<file path="src/rtl/cache_fill_ctrl_if.sv">
// Memory-side request/response bus of the cache line-fill controller.
// master = fill controller, slave = memory.
interface cache_fill_ctrl_if #(
    parameter int ADDR_W = 16
);
    logic              mem_req;
    logic [ADDR_W-1:0] memory_address;
    logic              mem_gnt;
    logic              memory_data_valid;

    modport master (
        output mem_req,
        output memory_address,
        input  mem_gnt,
        input  memory_data_valid
    );

    modport slave (
        input  mem_req,
        input  memory_address,
        output mem_gnt,
        output memory_data_valid
    );
endinterface

</file>
<file path="src/rtl/cache_fill_ctrl.sv">
// Cache line-fill controller: on a miss, requests every word of the line
// (optionally critical-word-first), writes the in-order responses, then pulses tag_wen.
module cache_fill_ctrl #(
    parameter  int ADDR_W     = 16,
    parameter  int WORDS      = 8,
    parameter  int WORD_BYTES = 2,
    parameter  int CWF        = 0,
    localparam int OFF_W      = $clog2(WORDS)
) (
    input  logic              clk,
    input  logic              rst_n,
    input  logic              miss_detected,
    input  logic [ADDR_W-1:0] miss_address,
    cache_fill_ctrl_if.master mem,
    output logic              fsm_busy,
    output logic              data_wen,
    output logic [OFF_W-1:0]  data_word_idx,
    output logic              tag_wen
);
    localparam int             BYTE_W     = $clog2(WORD_BYTES);
    localparam int             BASE_W     = ADDR_W - OFF_W - BYTE_W;
    localparam logic [OFF_W:0] LINE_WORDS = (OFF_W+1)'(WORDS);
    localparam logic [OFF_W:0] CNT_ONE    = (OFF_W+1)'(1);

    typedef enum logic [1:0] {
        IDLE,
        FILL,
        DONE
    } state_e;

    state_e            state_q;
    logic [OFF_W:0]    req_cnt_q;
    logic [OFF_W:0]    rsp_cnt_q;
    logic [BASE_W-1:0] line_base_q;
    logic [OFF_W-1:0]  start_q;

    logic              req_fire;
    logic              rsp_acc;
    logic [OFF_W-1:0]  req_idx;
    logic [OFF_W-1:0]  rsp_idx;

    // Word indices wrap naturally in OFF_W bits, giving the modulo-WORDS order.
    always_comb begin
        fsm_busy           = (state_q != IDLE);
        tag_wen            = (state_q == DONE);
        mem.mem_req        = (state_q == FILL) && (req_cnt_q < LINE_WORDS);
        req_fire           = mem.mem_req && mem.mem_gnt;
        rsp_acc            = mem.memory_data_valid && (state_q == FILL) && (rsp_cnt_q < req_cnt_q);
        req_idx            = start_q + req_cnt_q[OFF_W-1:0];
        rsp_idx            = start_q + rsp_cnt_q[OFF_W-1:0];
        mem.memory_address = mem.mem_req ? (ADDR_W'({line_base_q, req_idx}) << BYTE_W) : '0;
        data_wen           = rsp_acc;
        data_word_idx      = rsp_acc ? rsp_idx : '0;
    end

    // rst_n is active-high despite its name.
    always_ff @(posedge clk) begin
        if (rst_n) begin
            state_q     <= IDLE;
            req_cnt_q   <= '0;
            rsp_cnt_q   <= '0;
            line_base_q <= '0;
            start_q     <= '0;
        end else begin
            case (state_q)
                IDLE: begin
                    if (miss_detected) begin
                        state_q     <= FILL;
                        line_base_q <= miss_address[ADDR_W-1:OFF_W+BYTE_W];
                        start_q     <= (CWF != 0) ? miss_address[OFF_W+BYTE_W-1:BYTE_W] : '0;
                    end
                end
                FILL: begin
                    if (req_fire) begin
                        req_cnt_q <= req_cnt_q + CNT_ONE;
                    end
                    if (rsp_acc) begin
                        rsp_cnt_q <= rsp_cnt_q + CNT_ONE;
                        if (rsp_cnt_q == LINE_WORDS - CNT_ONE) begin
                            state_q <= DONE;
                        end
                    end
                end
                DONE: begin
                    state_q   <= IDLE;
                    req_cnt_q <= '0;
                    rsp_cnt_q <= '0;
                end
                default: begin
                    state_q <= IDLE;
                end
            endcase
        end
    end
endmodule

</file>
<file path="src/flat_wrapper.sv">
// flat-port wrapper written by rule: the top's interface ports become plain ports
module cache_fill_ctrl_flat 
#(
    parameter  int ADDR_W     = 16,
    parameter  int WORDS      = 8,
    parameter  int WORD_BYTES = 2,
    parameter  int CWF        = 0,
    localparam int OFF_W      = $clog2(WORDS)
)
  (clk, rst_n, miss_detected, miss_address, fsm_busy, data_wen, data_word_idx, tag_wen, mem_mem_req, mem_memory_address, mem_mem_gnt, mem_memory_data_valid);
  cache_fill_ctrl_if #(.ADDR_W(ADDR_W)) mem_i ();
  input  logic clk;
  input  logic rst_n;
  input  logic miss_detected;
  input  logic [ADDR_W-1:0] miss_address;
  output logic fsm_busy;
  output logic data_wen;
  output logic [OFF_W-1:0] data_word_idx;
  output logic tag_wen;
  output wire logic [$bits(mem_i.mem_req)-1:0] mem_mem_req;
  output wire logic [$bits(mem_i.memory_address)-1:0] mem_memory_address;
  input wire logic [$bits(mem_i.mem_gnt)-1:0] mem_mem_gnt;
  input wire logic [$bits(mem_i.memory_data_valid)-1:0] mem_memory_data_valid;
  assign mem_mem_req = mem_i.mem_req;
  assign mem_memory_address = mem_i.memory_address;
  assign mem_i.mem_gnt = mem_mem_gnt;
  assign mem_i.memory_data_valid = mem_memory_data_valid;
  cache_fill_ctrl #(.ADDR_W(ADDR_W), .WORDS(WORDS), .WORD_BYTES(WORD_BYTES), .CWF(CWF)) u_core (.clk(clk), .rst_n(rst_n), .miss_detected(miss_detected), .miss_address(miss_address), .mem(mem_i), .fsm_busy(fsm_busy), .data_wen(data_wen), .data_word_idx(data_word_idx), .tag_wen(tag_wen));
endmodule
</file>
<file path="config.mk">
export PLATFORM = ihp-sg13g2
export DESIGN_NAME = cache_fill_ctrl_flat
export DESIGN_NICKNAME = d
export VERILOG_FILES = /design/src/rtl/cache_fill_ctrl_if.sv /design/src/rtl/cache_fill_ctrl.sv /design/src/flat_wrapper.sv
export SDC_FILE = /design/constraint.sdc
export NUM_CORES = 1
export LEC_CHECK = 0
export ABC_CLOCK_PERIOD_IN_PS = 1750
export BUFFER_PORTS_ARGS = -buffer_cell sg13g2_buf_4
export CAP_MARGIN = 10
export CELL_PAD_IN_SITES_DETAIL_PLACEMENT = 1
export CELL_PAD_IN_SITES_GLOBAL_PLACEMENT = 1
export CORE_MARGIN = 20
export CORE_UTILIZATION = 41
export CTS_CLUSTER_SIZE = 5
export DETAILED_ROUTE_END_ITERATION = 10
export PLACE_DENSITY_LB_ADDON = 0.12
export SYNTH_ARGS = -nofsm -noshare
export SYNTH_HDL_FRONTEND = slang
export SYNTH_SLANG_ARGS = --single-unit
</file>
<file path="constraint.sdc">
create_clock -name clk -period 1.75 [get_ports clk]
set_input_delay 0.175 -clock clk [delete_from_list [all_inputs] [get_ports clk]]
set_output_delay 0.175 -clock clk [all_outputs]
set_load 0.02 [all_outputs]
</file>
== Word level (Yosys, flattened, before mapping) ==
Index checks and enable logic that the tools add are counted.

* Register bits: 22
* Bits of input ports: 21
* Output and inout port bits: 23
* Logic and storage cells: 36

* $add $sub $neg: 2
* Magnitude comparators: 2
* Eq/ne operators: 7
* Multiplexer cells: 10
* Reductions and logical operators: 11

{| class="wikitable"
|+ Operators with widths
! operator !! number
|-
| $mux W16 || 1
|-
| $pmux W4 S2 || 2
|-
| $add A4 B1 Y4 const B || 2
|-
| $mux W4 || 2
|-
| $mux W2 || 3
|-
| $ne A2 B2 Y1 const B || 3
|-
| $reduce_and A2 Y1 || 3
|-
| $eq A4 B3 Y1 const B || 1
|-
| $logic_and A1 B1 Y1 || 4
|-
| $lt A4 B4 Y1 || 1
|-
| $lt A4 B4 Y1 const B || 1
|-
| $pmux W2 S2 || 1
|-
| $reduce_bool A2 Y1 || 2
|-
| $mux W3 || 1
|-
| $reduce_and A3 Y1 || 1
|-
| $eq A2 B1 Y1 const B || 1
|-
| $eq A2 B2 Y1 const B || 1
|-
| $logic_not A2 Y1 || 1
|-
| $ne A2 B1 Y1 const B || 1
|}

== Logic depth before layout (Yosys ltp) ==
Gate-level depths: netlist of run 1.

* Depth in word-level cells: 5
* Depth in mapped cells: 6
* Mapped depth without buffers: 5

== Worst setup path after synthesis of run 1 ==
OpenSTA, ideal clock, no wires.

* Path type: register to output
* From: register u_core.req_cnt_q[3]
* To: output port data_word_idx[1]
* Arrival: 0.830 ns
* Data required time: 1.575 ns
* Path slack: 0.745 ns
* Cell stages (with the launch flop): 5
* Cells stage by stage: dfrbpq_1 nor2b_1 or3_1 and2_1 and2_1

* Word-level cells in the longest chain between the ends: 3

{| class="wikitable"
|+ RTL lines
! item !! line !! source
|-
| start: declaration || cache_fill_ctrl.sv:32 || <nowiki>logic [OFF_W:0] req_cnt_q;</nowiki>
|-
| start signal: assignment || cache_fill_ctrl.sv:75 || <nowiki>req_cnt_q <= req_cnt_q + CNT_ONE;</nowiki>
|-
| $lt A4 B4 Y1 || cache_fill_ctrl.sv:48 || <nowiki>rsp_acc = mem.memory_data_valid && (state_q == FILL) && (rsp_cnt_q < req_cnt_q);</nowiki>
|-
| $logic_and A1 B1 Y1 || cache_fill_ctrl.sv:48 ||
|-
| named net data_wen || flat_wrapper.sv:17 || <nowiki>output logic data_wen;</nowiki>
|-
| $mux W3 || cache_fill_ctrl.sv:53 || <nowiki>data_word_idx = rsp_acc ? rsp_idx : '0;</nowiki>
|-
| end: declaration || flat_wrapper.sv:18 || <nowiki>output logic [OFF_W-1:0] data_word_idx;</nowiki>
|}

The timed path passes the listed nets, and every way through them passes these cells.

== Worst setup path after layout of run 1 ==
* From: register u_core.req_cnt_q[0]
* To: output port data_word_idx[1]

* Word-level cells in the longest chain between the ends: 3

{| class="wikitable"
|+ RTL lines
! item !! line
|-
| $lt A4 B4 Y1 || cache_fill_ctrl.sv:48
|-
| $logic_and A1 B1 Y1 || cache_fill_ctrl.sv:48
|-
| $mux W3 || cache_fill_ctrl.sv:53
|}

Every way passes these cells.

==> results.ini, run 1 <==
[global_routing]
antenna_found_initial=0
grt_overflow=0
grt_pass1_vias=1177
grt_max_degree=9
grt_pass1_wl_mm=7.516
grt_use_total_pct=5.506

[sta]
drv_fanout=0
rsz0062_at_grt=false
relSlewSlack_pct=93.19
setup_viol=0
tns_ps=0
hold_viol_final=0
max_freq_ghz=0.7534
finalClockSkew_ps=2.289
min_period_over_period_pct=75.84
slew_violations=0
min_period_ps=1327
tightest_slew_ps=170.9

[pwr]
peakVddDrop_v=0.002859
power_density_mw_per_mm2=354.7
p_leak_uw=0.1233
total_power_uw=1038

[synth]
ys_seq_area_share_pct=50.30
syn_area_mm2=0.002143
ys_warn_count=1
synthCells=143
synth.avg_cell_area_um2=14.98
ys.flop_type=dfrbpq_1
ys_ff_latch=22
synth_cell_types=25

[routing]
routed-via-count=1056
drc=0
wl_per_cell_um=22.18
drt-pass1-iter-count=4
viasPerCell=5.053
antenna_left=0
drtIter0Drc=37
wirelength_mm=4.635

[critical_path]
path_common_cell=and2_1
critical_path_arrival_ps=1150
cp_slowest_cell=dfrbpq_1
cpPeakStageDelay_ps=250
endpoint_kind=primary output
critical_path_peak_fanout=5
critPathRequiredTime_ps=1570
startpoint_type=register
critical_path_class=reg -> out
worstPathCellList=nand2b_1, nor3_1, or3_1, and2_1, and2_1, buf_4

[cts]
root_buffer=buf_4
clkTransAtPathRegs_ps=50
post_cts_hold_buffer_count=0
cts_tree=done
clock_path_buffers=2
ctsResizeCount=0
cts.sinks=22
post-cts-setup-buffer-count=0
numCtsBuffers=5
cts.htree.levels=2
clock_latency_ps=190

[placed_design]
dp_hpwl_mm=3.805
place.gp.congestion=0.4932
dp_cells=202
port_buffers=38

[finish]
final_nets=230
fin_util_pct=59.74
seqCellArea_mm2=0.001078
antenna_cells=0
area_delta_synth_final_pct=36.58
drive_above_1_share_pct=21.53
fill_cells=328
layoutNonFillerInstCount=209
multiInputGateArea_um2=987.0

[floorplanning]
ios=44
coreArea_mm2=0.004899
std_cell_rows=18
taps=0
start_util_pct=43.74
dieArea_mm2=0.01261
die_x_um=112.3
dieHeight_um=112.3

[worst_hold_path]
hold_path_class=in -> reg

[run_status]
status=completed

[job]
cap_violations=0

==> report_power, final <==
part           internal (uW)  switching, uW
clock network            109            115
logic                   47.4           56.6
registers                703           7.86
total                    859            179
==> layout make-up <==
type,count,share of cell area (%)
Clock buffer,5,2.480
Inverter,3,0.5580
Timing Repair Buffer,44,20.33
Multi-Input combinational cell,110,33.73
Sequential cell,22,36.83
Tie cell,23,5.704
Clock inverter,2,0.3720
==> metal layers <==
layer	GRT usage, %	routed length [um]	share of wire [%]	up-vias
Metal1	-	-	-	592
Metal2	14.39	2569	55	458
Metal3	8.425	2021	44	6
Metal4	0	44	0.95	0
Metal5	0	0	0	-
==> cell families after synthesis <==
| family | share of synthesized area, % |
|---|---|
| xor gates and xnor gates | 2.032 |
| other | 0.6774 |
| and+or+nand+nor | 34.72 |
| AOI/OAI and AO/OA | 8.467 |
| buffers and inverters | 2.964 |
| DFF | 50.30 |
| muxes | 0.8467 |
==> path summary, 6_finish.rpt <==
path	startpoint	end	slack, ps	cells past startpoint
setup / recovery	u_core.req_cnt_q[0]	data_word_idx[1]	420	6
hold / removal	miss_address[8]	u_core.line_base_q[4]	150	3
setup reg to reg	u_core.req_cnt_q[0]	u_core.rsp_cnt_q[1]	720	5
hold reg to reg	u_core.line_base_q[3]	u_core.line_base_q[3]	300	2
==> through the flow <==
step / hold slack (ps) / area, um2 / setup slack [ps]
2_1_floorplan: 227.7 / 2295 / 744.8
3_3_place_gp: 285.3 / 2843 / 666.0
3_5_place_dp: 289.7 / 2843 / 621.0
4_1_cts: 145.7 / 2927 / 407.0
5_1_grt: 144.9 / 2927 / 327.6
6_report: 153.2 / 2927 / 422.7
==> registers in the layout (all words and copies together), names as in the netlist <==
| signal | count |
|---|---|
| u_core.line_base_q | 12 |
| u_core.state_q | 2 |
| u_core.rsp_cnt_q | 4 |
| u_core.req_cnt_q | 4 |
==> cell usage after synthesis (3+ instances only) <==
master     n  share of area [%]
dfrbpq_1  22                 50
and2_1    21                8.9
a21oi_1   17                7.2
buf_1      4                1.4
nand2b_1   5                2.1
nor3_1     3                1.3
nor2_1    10                3.4
nand3_1    5                2.1
o21ai_1    3                1.3
inv_1      3               0.76
and3_1     3                1.8
nor2b_1    4                1.7
nand2_1   27                9.1
==> placed cells by master, fill, tap and decap left out <==
cell      count
buf_4        43
nand2_1      27
dfrbpq_1     22
tiehi        22
and2_1       21
a21oi_1      17
nor2_1       10
buf_1         6
nand2b_1      5
inv_1         5
nand3_1       5
nor2b_1       4
and3_1        3
nor3_1        3
o21ai_1       3
or3_1         2
or2_1         2
xor2_1        2
nor2_2        1
nor2b_2       1
and4_1        1
xnor2_1       1
nor4_1        1
mux2_1        1
tielo         1
==> worst max-delay path: cells and delay by family, from the launching register on <==
kind | cells | cell delay (ps)
and+or+nand+nor | 5 | 610
DFF | 1 | 250
buffers and inverters | 1 | 100
No activity file was read; power rests on OpenSTA's default activity.
==> inputs of run 2 (changes only) <==
- ABC_CLOCK_PERIOD_IN_PS: 1750 -> 1400
- CORE_ASPECT_RATIO: default -> 0.7
- CORE_UTILIZATION: 41 -> 38
- clock period: 1.75 -> 1.4 ns (I/O delays scaled with it)
==> results.ini, run 2 (synthesis results as in run 1) <==
[run_status]
status=completed

[floorplanning]
start_util_pct=42.33
die_x_um=129.8
dieArea_mm2=0.01334
std_cell_rows=15
taps=0
dieHeight_um=102.8
coreArea_mm2=0.005062
ios=44

[sta]
min_period_ps=1300
slew_violations=0
tightest_slew_ps=177.2
rsz0062_at_grt=false
finalClockSkew_ps=3.550
tns_ps=0
min_period_over_period_pct=92.89
setup_ws_ps=99.60
hold_viol_final=0
setup_viol=0
relSlewSlack_pct=92.93
drv_fanout=0
max_freq_ghz=0.7690

[routing]
antenna_left=0
viasPerCell=5.182
drtIter0Drc=38
wirelength_mm=4.761
wl_per_cell_um=22.78
drt-pass1-iter-count=4
drc=0
routed-via-count=1083

[pwr]
peakVddDrop_v=0.004146
power_density_mw_per_mm2=445.0
p_leak_uw=0.1265

[global_routing]
grt_pass1_vias=1191
grt_overflow=0
antenna_found_initial=0
grt_max_degree=9
grt_use_total_pct=5.250
grt_pass1_wl_mm=7.682

[cts]
root_buffer=buf_4
cts.htree.levels=2
cts.sinks=22
ctsResizeCount=0
clkTransAtPathRegs_ps=50
clock_latency_ps=200
post-cts-setup-buffer-count=0
cts_tree=done
numCtsBuffers=5
clock_path_buffers=2
post_cts_hold_buffer_count=0

[critical_path]
critical_path_class=reg -> out
worstPathCellList=nor2b_1, or3_1, and2_1, and2_1, buf_4
cp_slowest_cell=dfrbpq_1
path_common_cell=and2_1
endpoint_kind=primary output
cpPeakStageDelay_ps=240
startpoint_type=register
critical_path_arrival_ps=1160
critical_path_peak_fanout=5
critPathRequiredTime_ps=1260

[placed_design]
port_buffers=38
pre_cts_slack_ps=310.6
dp_hpwl_mm=3.954
place.gp.congestion=0.5238

[finish]
final_nets=230
area_delta_synth_final_pct=36.58
top_regs=u_core.line_base_q: 12 flops, u_core.req_cnt_q: 4 flops, u_core.rsp_cnt_q: 4 flops
regMostFlops=u_core.line_base_q
final_common_cell=buf_4
drive_above_1_share_pct=21.53
fin_util_pct=57.81
antenna_cells=0
mostFrequentLayoutCells=43 x buf_4, 27 x nand2_1, 22 x dfrbpq_1, 22 x tiehi, 21 x and2_1
largest_reg_flops=12

[worst_hold_path]
hold_path_class=in -> reg

[job]
cap_violations=0

## run 2: cell counts in the layout (fill, tap and decap cells not counted)
Identical to the previous run, type by type.
## run 2: cell type report
class | instances | area (um2)
Tie cell | 23 | 166.9
Clock inverter | 2 | 10.89
Timing Repair Buffer | 44 | 595.1
Sequential cell | 22 | 1078
Fill cell | 377 | 2136
Inverter | 3 | 16.33
Multi-Input combinational cell | 110 | 987.0
Clock buffer | 5 | 72.58
## run 2: metrics by stage
step	hold slack, ps	cell area, um2	total power, uW	instances
global route	109.8	2927	1353	209
global placement	284.8	2843	1025	202
floorplan	192.7	2295	966.1	164
CTS	102.9	2927	1313	209
detailed placement	290.3	2843	1030	202
finish	108.7	2927	1302	209
## run 2: final timing paths
kind | start | endpoint | slack [ps] | depth (start not counted)
worst max-delay path | u_core.req_cnt_q[3] | data_word_idx[2] | 100 | 5
worst min-delay path | miss_address[9] | u_core.line_base_q[5] | 110 | 3
worst max register to register | u_core.req_cnt_q[3] | u_core.rsp_cnt_q[1] | 360 | 4
worst min register to register | u_core.line_base_q[8] | u_core.line_base_q[8] | 300 | 2
## run 2: where the power goes
| group | switching [uW] | internal, uW |
|---|---|---|
| Combinational | 70.4 | 59.3 |
| Sequential | 9.34 | 878 |
| Clock | 149 | 136 |
## run 2: critical path: cells and delay by family (launching register included)
kind / cells / cell delay (ps)
and+or+nand+nor: 4 / 630
DFF: 1 / 240
buffers and inverters: 1 / 100
## run 2: per-layer routing
metal | vias up | wire (um) | track usage, %
Metal1 | 589 | - | -
Metal2 | 492 | 2705 | 13.86
Metal3 | 2 | 2045 | 7.958
Metal4 | 0 | 10 | 0
Metal5 | - | 0 | 0
==> inputs of run 3 (changes only) <==
- SETUP_SLACK_MARGIN: default -> 0.5
==> results.ini, run 3 (synthesis results as in run 1) <==
[pwr]
peakVddDrop_v=0.004609
switching_share_pct=19.96
power_density_mw_per_mm2=382.7
pwr-share-clk_pct=21.0
total_power_uw=1413
p_sw_uw=282.0
pwr-share-comb_pct=15.9
p_leak_uw=0.08904
seq_power_share_pct=63.0
p_int_uw=1131

[finish]
final_common_cell=buf_1
mostFrequentLayoutCells=42 x buf_1, 24 x nand2_1, 24 x buf_4, 24 x buf_8, 22 x tiehi
regMostFlops=u_core.line_base_q
area_delta_synth_final_pct=72.31
final_nets=280
top_regs=u_core.line_base_q: 12 flops, u_core.req_cnt_q: 4 flops, u_core.rsp_cnt_q: 4 flops
drive_above_1_share_pct=37.45
largest_reg_flops=12
fill_cells=322
antenna_cells=0

[cts]
cts_tree=done
clock_latency_ps=200
clock_path_buffers=2
root_buffer=buf_4
clkTransAtPathRegs_ps=60
cts.sinks=22
cts.htree.levels=2
post_cts_hold_buffer_count=0
numCtsBuffers=5

[critical_path]
setup.worst_path.end=data_word_idx[2]
ff2ff_path_depth=7
critical_path_class=reg -> out
rr_endpoint=u_core.rsp_cnt_q[1]
rr_startpoint=u_core.rsp_cnt_q[1]
endpoint_kind=primary output
worstSetupStartpoint=u_core.rsp_cnt_q[1]
critPathRequiredTime_ps=1260
r2r_setup_slack_ps=260
startpoint_type=register
critical_path_arrival_ps=1060
critical_path_peak_fanout=4

[run_status]
status=completed

[sta]
setup_viol=0
max_freq_ghz=0.8341
min_period_over_period_pct=85.64
slew_violations=0
tightest_slew_ps=207.2
hold_viol_final=0
relSlewSlack_pct=91.74
tns_ps=0
drv_fanout=0
finalClockSkew_ps=13.56
rsz0062_at_grt=true
min_period_ps=1199

[floorplanning]
die_x_um=129.8
ios=44
start_util_pct=42.33
dieArea_mm2=0.01334
dieHeight_um=102.8
std_cell_rows=15
taps=0
coreArea_mm2=0.005062

[job]
cap_violations=0

[global_routing]
grt_max_degree=9
grt_overflow=0
grt_pass1_vias=1406
grt_use_total_pct=6.965
grt_pass1_wl_mm=10.08
antenna_found_initial=0

[routing]
wirelength_mm=8.100
drc=0
routed-via-count=1445
viasPerCell=5.579
drtIter0Drc=109
drt-pass1-iter-count=4
antenna_left=0
wl_per_cell_um=31.27

[worst_hold_path]
hold_path_class=in -> reg

[placed_design]
port_buffers=38
dp_hpwl_mm=3.936
place.gp.congestion=0.5348

[run 3: how the worst min path moves through the flow]
stage / slack, ps / from / cells past startpoint / end
floorplan: 190 / rst_n / 1 / u_core.line_base_q[0]
global route: 100 / miss_address[12] / 3 / u_core.line_base_q[8]
finish: 110 / miss_address[9] / 3 / u_core.line_base_q[5]
global placement: 290 / u_core.line_base_q[9] / 2 / u_core.line_base_q[9]
detailed placement: 290 / u_core.line_base_q[4] / 2 / u_core.line_base_q[4]
CTS: 110 / miss_address[12] / 3 / u_core.line_base_q[8]
[run 3: what timing repair did]
action,4_1_cts,5_1_grt
setup endpoints to repair,36,39
pin swaps,18,15
gates resized for setup,36,29
setup buffers,33,17
[run 3: routing by layer]
metal	up-vias	wire length, um	track usage [%]
Metal1	693	-	-
Metal2	707	4623	18.56
Metal3	45	3143	10.01
Metal4	0	333	0.5658
Metal5	-	0	0
[run 3: worst max-delay path, cell delays in order, from the launching register on]
cell	delay, ps
dfrbpq_2	210
nand2b_2	130
a21oi_2	90
or3_1	100
and2_2	120
and2_2	120
buf_8	80
[run 3: metrics by stage]
step | cell area, um2 | hold slack (ps) | cells | setup slack [ps] | utilization, %
after floorplan | 2333 | 192.7 | 164 | 488.1 | -
after global placement | 2881 | 285.7 | 202 | 408.6 | 56.92
after detailed placement | 2881 | 290.4 | 202 | 372.8 | 56.92
after CTS | 3436 | 108.9 | 242 | 268.2 | 67.89
after global routing | 3692 | 103.0 | 259 | 134.5 | 72.94
final | 3692 | 114.0 | 259 | 201.1 | 72.94
[run 3: power by group through the flow]
stage,clock [uW],combinational [uW],sequential [uW]
after floorplan,0,70.6,898
after global placement,0,126,901
after detailed placement,0,130,902
after CTS,293,177,889
after global routing,330,240,891
final,297,225,890
[run 3: final cells by class]
type,instances,area [um2],share of cell area [%]
clock inverter,2,10.89,0.2948
clock buffer,5,72.58,1.966
timing repair buffer,94,1228,33.27
multi-input combinational,110,1103,29.88
sequential,22,1094,29.63
tie,23,166.9,4.521
inverter,3,16.33,0.4423
